==> src/rtl/grf_pkg.sv <==
// Shared types and constants for the GRF write-port arbiter and its secondary writeback FIFO.
package grf_pkg;
  localparam int REG_W  = 5;
  localparam int DATA_W = 32;
  localparam logic [REG_W-1:0] REG_ZERO = 5'd0;
  localparam logic [REG_W-1:0] REG_RA   = 5'd31;

  typedef struct packed {
    logic [REG_W-1:0]  addr;
    logic [DATA_W-1:0] data;
  } wb_entry_t;

  function automatic logic [31:0] reg_onehot(input logic [REG_W-1:0] r);
    return 32'd1 << r;
  endfunction
endpackage

==> src/rtl/grf_wb_fifo.sv <==
// DEPTH-entry synchronous FIFO of secondary writebacks; exposes per-slot valid bits and contents
// so the owner can build a pending-register mask. Caller must not push when full or pop when empty.
module grf_wb_fifo
  import grf_pkg::*;
#(
  parameter int DEPTH = 4
) (
  input  logic                  clk,
  input  logic                  reset,
  input  logic                  push,
  input  wb_entry_t             push_entry,
  input  logic                  pop,
  output logic                  full,
  output logic                  empty,
  output wb_entry_t             head,
  output logic [DEPTH-1:0]      vld,
  output wb_entry_t [DEPTH-1:0] entries
);
  localparam int PW = $clog2(DEPTH);

  wb_entry_t [DEPTH-1:0] mem_q;
  logic [PW-1:0]         wr_ptr_q;
  logic [PW-1:0]         rd_ptr_q;
  logic [DEPTH-1:0]      vld_q;
  logic [DEPTH-1:0]      vld_n;

  // Push and pop never hit the same slot: that would need the FIFO to be both full and non-full.
  always_comb begin
    vld_n = vld_q;
    if (pop)  vld_n[rd_ptr_q] = 1'b0;
    if (push) vld_n[wr_ptr_q] = 1'b1;
  end

  always_ff @(posedge clk) begin
    if (reset) begin
      wr_ptr_q <= '0;
      rd_ptr_q <= '0;
      vld_q    <= '0;
    end else begin
      vld_q <= vld_n;
      if (push) wr_ptr_q <= wr_ptr_q + 1'b1;
      if (pop)  rd_ptr_q <= rd_ptr_q + 1'b1;
    end
  end

  always_ff @(posedge clk) begin
    if (push) mem_q[wr_ptr_q] <= push_entry;
  end

  assign full    = &vld_q;
  assign empty   = ~|vld_q;
  assign head    = mem_q[rd_ptr_q];
  assign vld     = vld_q;
  assign entries = mem_q;
endmodule

==> src/rtl/grf_wport_arb.sv <==
// GRF write-port arbiter: W stage has fixed priority, secondary writes queue and drain in W-idle cycles.
// Define GRF_WB_BYPASS_EN to let a secondary write go straight to the port when W is idle and the queue is empty.
module grf_wport_arb
  import grf_pkg::*;
#(
  parameter int DEPTH      = 4,
  parameter int STARVE_MAX = 8
) (
  input  logic              clk,
  input  logic              reset,
  input  logic              w_we,
  input  logic [REG_W-1:0]  w_addr,
  input  logic [DATA_W-1:0] w_data,
  input  logic              b_valid,
  output logic              b_ready,
  input  logic [REG_W-1:0]  b_addr,
  input  logic [DATA_W-1:0] b_data,
  output logic              grf_we,
  output logic [REG_W-1:0]  grf_wa,
  output logic [DATA_W-1:0] grf_wd,
  output logic [31:0]       pend_mask,
  output logic              stall_req,
  output logic              waw_err
);
  localparam int CW = $clog2(STARVE_MAX + 1);
  localparam logic [CW-1:0] CNT_LAST = CW'(STARVE_MAX - 1);

  logic                  w_act;
  logic                  full;
  logic                  empty;
  logic                  push;
  logic                  pop;
  logic                  bypass;
  logic                  starve_hit;
  logic [CW-1:0]         starve_cnt;
  wb_entry_t             head;
  wb_entry_t             b_entry;
  logic [DEPTH-1:0]      vld;
  wb_entry_t [DEPTH-1:0] entries;

  // A write to $0 is a no-op, so such a W cycle counts as idle.
  assign w_act   = w_we && (w_addr != REG_ZERO);
  assign b_ready = !reset && !full;

`ifdef GRF_WB_BYPASS_EN
  assign bypass = !reset && !w_act && empty && b_valid && (b_addr != REG_ZERO);
`else
  assign bypass = 1'b0;
`endif

  assign push         = b_valid && b_ready && (b_addr != REG_ZERO) && !bypass;
  assign pop          = !reset && !w_act && !empty;
  assign b_entry.addr = b_addr;
  assign b_entry.data = b_data;

  grf_wb_fifo #(.DEPTH(DEPTH)) u_fifo (
    .clk        (clk),
    .reset      (reset),
    .push       (push),
    .push_entry (b_entry),
    .pop        (pop),
    .full       (full),
    .empty      (empty),
    .head       (head),
    .vld        (vld),
    .entries    (entries)
  );

  always_comb begin
    grf_we = 1'b0;
    grf_wa = '0;
    grf_wd = '0;
    if (!reset) begin
      if (w_act) begin
        grf_we = 1'b1;
        grf_wa = w_addr;
        grf_wd = w_data;
      end else if (!empty) begin
        grf_we = 1'b1;
        grf_wa = head.addr;
        grf_wd = head.data;
      end else if (bypass) begin
        grf_we = 1'b1;
        grf_wa = b_addr;
        grf_wd = b_data;
      end
    end
  end

  always_comb begin
    pend_mask = '0;
    for (int i = 0; i < DEPTH; i++) begin
      if (vld[i]) pend_mask = pend_mask | reg_onehot(entries[i].addr);
    end
  end

  // Counter saturates at its last value; stall_req is sticky until the head finally drains.
  assign starve_hit = w_act && !empty && (starve_cnt == CNT_LAST);

  always_ff @(posedge clk) begin
    if (reset) begin
      starve_cnt <= '0;
      stall_req  <= 1'b0;
      waw_err    <= 1'b0;
    end else begin
      waw_err <= w_act && pend_mask[w_addr];
      if (pop || empty)              starve_cnt <= '0;
      else if (w_act && !starve_hit) starve_cnt <= starve_cnt + 1'b1;
      if (pop)             stall_req <= 1'b0;
      else if (starve_hit) stall_req <= 1'b1;
    end
  end
endmodule

==> config.mk <==
export PLATFORM = ihp-sg13g2
export DESIGN_NAME = grf_wport_arb
export DESIGN_NICKNAME = d
export VERILOG_FILES = /design/src/rtl/grf_pkg.sv /design/src/rtl/grf_wb_fifo.sv /design/src/rtl/grf_wport_arb.sv
export SDC_FILE = /design/constraint.sdc
export NUM_CORES = 1
export LEC_CHECK = 0
export BUFFER_PORTS_ARGS = -buffer_cell sg13g2_buf_4
export CORE_ASPECT_RATIO = 1.5
export CORE_UTILIZATION = 40
export CTS_BUF_LIST = sg13g2_buf_8
export CTS_CLUSTER_SIZE = 5
export DETAILED_ROUTE_END_ITERATION = 6
export PLACE_DENSITY = 0.58
export SKIP_LAST_GASP = 1
export SLEW_MARGIN = 15
export SYNTH_ARGS = -nofsm -noshare
export SYNTH_HDL_FRONTEND = slang
export SYNTH_HIERARCHICAL = 1
export SYNTH_SLANG_ARGS = --single-unit
export TNS_END_PERCENT = 10
==> constraint.sdc <==
create_clock -name clk -period 1.45 [get_ports clk]
set_input_delay 0 -clock clk [delete_from_list [all_inputs] [get_ports clk]]
set_output_delay 0 -clock clk [all_outputs]
set_load 0.01 [all_outputs]
==> results.ini <==
[global_routing]
grtUsagemetal4_pct = 0.661
grt.total_usage_pct = 9.13
gr-usage-metal3_pct = 13.1
metal2_usage_pct = 23.9
grt_most_used_layer = Metal2
grt_pass1_vias = 8463
grt_pass1_wl_um = 61700
antenna_found_initial = 0
grt_start_max_net_pins = 17
grt_overflow = 0

[die]
core-area_um2 = 43000
die_h_um = 291
rows = 67
die_w_um = 206
ioPinCount = 151
tap_cells = 0
die-area_um2 = 59800
initial_core_util_pct = 40.5

[synth]
synth.area.top_cells = dfrbpq_1 (45%), mux2_1 (16%), mux4_1 (8.5%), nand2_1 (3.8%), nand4_1 (3.6%)
ys_top_cells_by_count = dfrbpq_1 (162), mux2_1 (150), nand2_1 (92)
synth_warnings = 4
netlist_area_um2 = 17400
synth_cell_types = 37
synth.most_common_cell = dfrbpq_1
syn_area_per_cell_um2 = 20.2
ys_ff_latch = 162
synth_flop_cell = dfrbpq_1
seq_area_frac_synth_pct = 45.5
syn_inst = 865
netlist.area_leader.share_pct = 45.5
synth.largest_area_cell = dfrbpq_1

[sta]
period_needed_ns = 1.44
fin_skew_ns = 0.00614
tightest_slew_ns = 0.321
setup_ws_ns = 0.00510
max-slew-margin-rel_pct = 87.2
slew_violations = 0
setup_tns_ns = 0
rsz0062_at_grt = yes
setup_viol = 0
period_share_pct = 99.6
clock.fmax_mhz = 692
drv_fanout = 1
hold_viol = 0

[worst_hold_path]
hp-start = reset
holdPathStages = 3
min_to = u_fifo/vld[0]
hp-class = in -> reg

[clock_network]
cts_buffers = 49
insertion_delay_ns = 0.30
clock_sinks = 162
clock_path_buffers = 3
cts-root-buf = buf_8
cts_tree = done
clk_pin_slew_ns = 0.03
h-tree-depth = 5

[status]
status = finished with violations
violations = max-fanout violations

[worst_setup_path]
critPathMaxFanout = 6
path_class = reg -> reg
r2r_cells = 8
arrival_ns = 1.60
worstSetupStartpointType = register
r2r_slack_ns = 0.005
timing.rr.end = waw_err
r2r-start = u_fifo/entries[147]
cp_data_required_time_ns = 1.61
worstSetupEndpointType = register

[drt]
wl_um = 41100
drc = 0
drtAntennaViolNets = 0
vias = 8231
drt-initial-drc-count = 510
post_drt_wl_per_cell_um = 30.1
first_pass_iters = 5
via_per_inst = 6.02

[place]
dpl.hpwl_um = 32700
placed_area_um2 = 21100
routabilityCongestion = 0.516
pre_cts_slack_ns = -0.0664
dp_cells = 1255
numPortBuffers = 150

[finish]
diodes = 0
final_cells = 1367
fin_util_pct = 54.3
area_growth_pct = 34.0
final_nets = 1445
final_cell_area_um2 = 23400
layout-drive-gt1-share_pct = 24.6

[pwr]
powerDensity_nw_per_um2 = 584
p_leak_nw = 1400
irDropWorstVdd_v = 0.0121

[run]
drv_cap = 0

## cell usage in the layout (no fill, tap or decap), types with 9 or more instances in the layout
cell type	instances
buf_4	164
tiehi	162
mux2_1	150
dfrbpq_1	144
buf_1	114
nand2_1	90
buf_8	73
nand3_1	62
nand4_1	58
a21oi_1	45
mux4_1	39
dlygate4sd3_1	37
buf_2	31
nor2_1	21
inv_1	18
dfrbpq_2	18
nor2b_2	14
and2_1	13
nand2b_1	11
a22oi_1	11
nor3_2	10
nand3b_1	9
nor3_1	9
## repair_timing
item / CTS / global route
gates cloned: 0 / 0
pin swaps: 1 / 12
hold buffers: 37 / 0
resized for setup: 15 / 50
endpoints found under the hold margin: 148 / 0
setup endpoints to repair: 77 / 130
setup buffers: 3 / 21
## registers in the layout (all words and copies together) (netlist names)
register and cells:
waw_err 1, u_fifo/vld 4, u_fifo/rd_ptr_q 2, starve_cnt 4
u_fifo/entries 148, stall_req 1, u_fifo/wr_ptr_q 2
## metrics by stage
step	total power, mW	hold WS, ns
after global placement	9.64	0.208
after global routing	14.1	0.0229
final	13.6	0.0337
after detailed placement	9.67	0.207
after CTS	13.6	0.0106
after floorplan	8.89	0.100
## final cells by class
type                            count  area, um2
Sequential cell                   162       7970
Multi-Input combinational cell    606       8310
Timing Repair Buffer              370       4660
Clock buffer                       49       1160
Tie cell                          162       1180
Fill cell                        2363      19700
Clock inverter                      2       10.9
Inverter                           16       87.1
## per-layer routing
layer	share of wire [%]	wire length, um
Metal5	0.0097	4
Metal4	5.7	2350
Metal3	40	16500
Metal2	54	22200
## critical path: stages (launching register included)
cell,delay (ns)
dfrbpq_1,0.26
nor2b_2,0.12
and3_2,0.15
a221oi_1,0.15
buf_2,0.12
nand3_1,0.09
and4_1,0.13
nor4_2,0.17
a221oi_1,0.13
## worst max path at each step
stage,from,end,slack (ns),cells after the start
global placement,u_fifo/entries[34],waw_err,-0.05,9
CTS,u_fifo/entries[34],waw_err,-0.02,9
global route,u_fifo/entries[147],waw_err,-0.06,8
floorplan,u_fifo/vld[0],u_fifo/entries[34],0.11,8
finish,u_fifo/entries[147],waw_err,0.005,8
detailed placement,u_fifo/vld[1],waw_err,-0.07,8
## logic make-up after synthesis
kind of cell	count (synthesis)	synth area share, %
other	2	0.0832
multiplexers	189	24.1
AND/OR/NAND/NOR	348	18.8
AO/OA/AOI/OAI	65	3.62
XOR/XNOR	4	0.333
flip-flops	162	45.5
buffers and inverters	95	7.58
## power by group
group / internal (mW) / switching (mW) / total [mW]
logic: 1.29 / 0.960 / 2.25
registers: 7.17 / 0.394 / 7.57
clock network: 2.47 / 1.35 / 3.82
total: 10.9 / 2.70 / 13.6
Note: power is estimated with default switching activity, not from simulation.
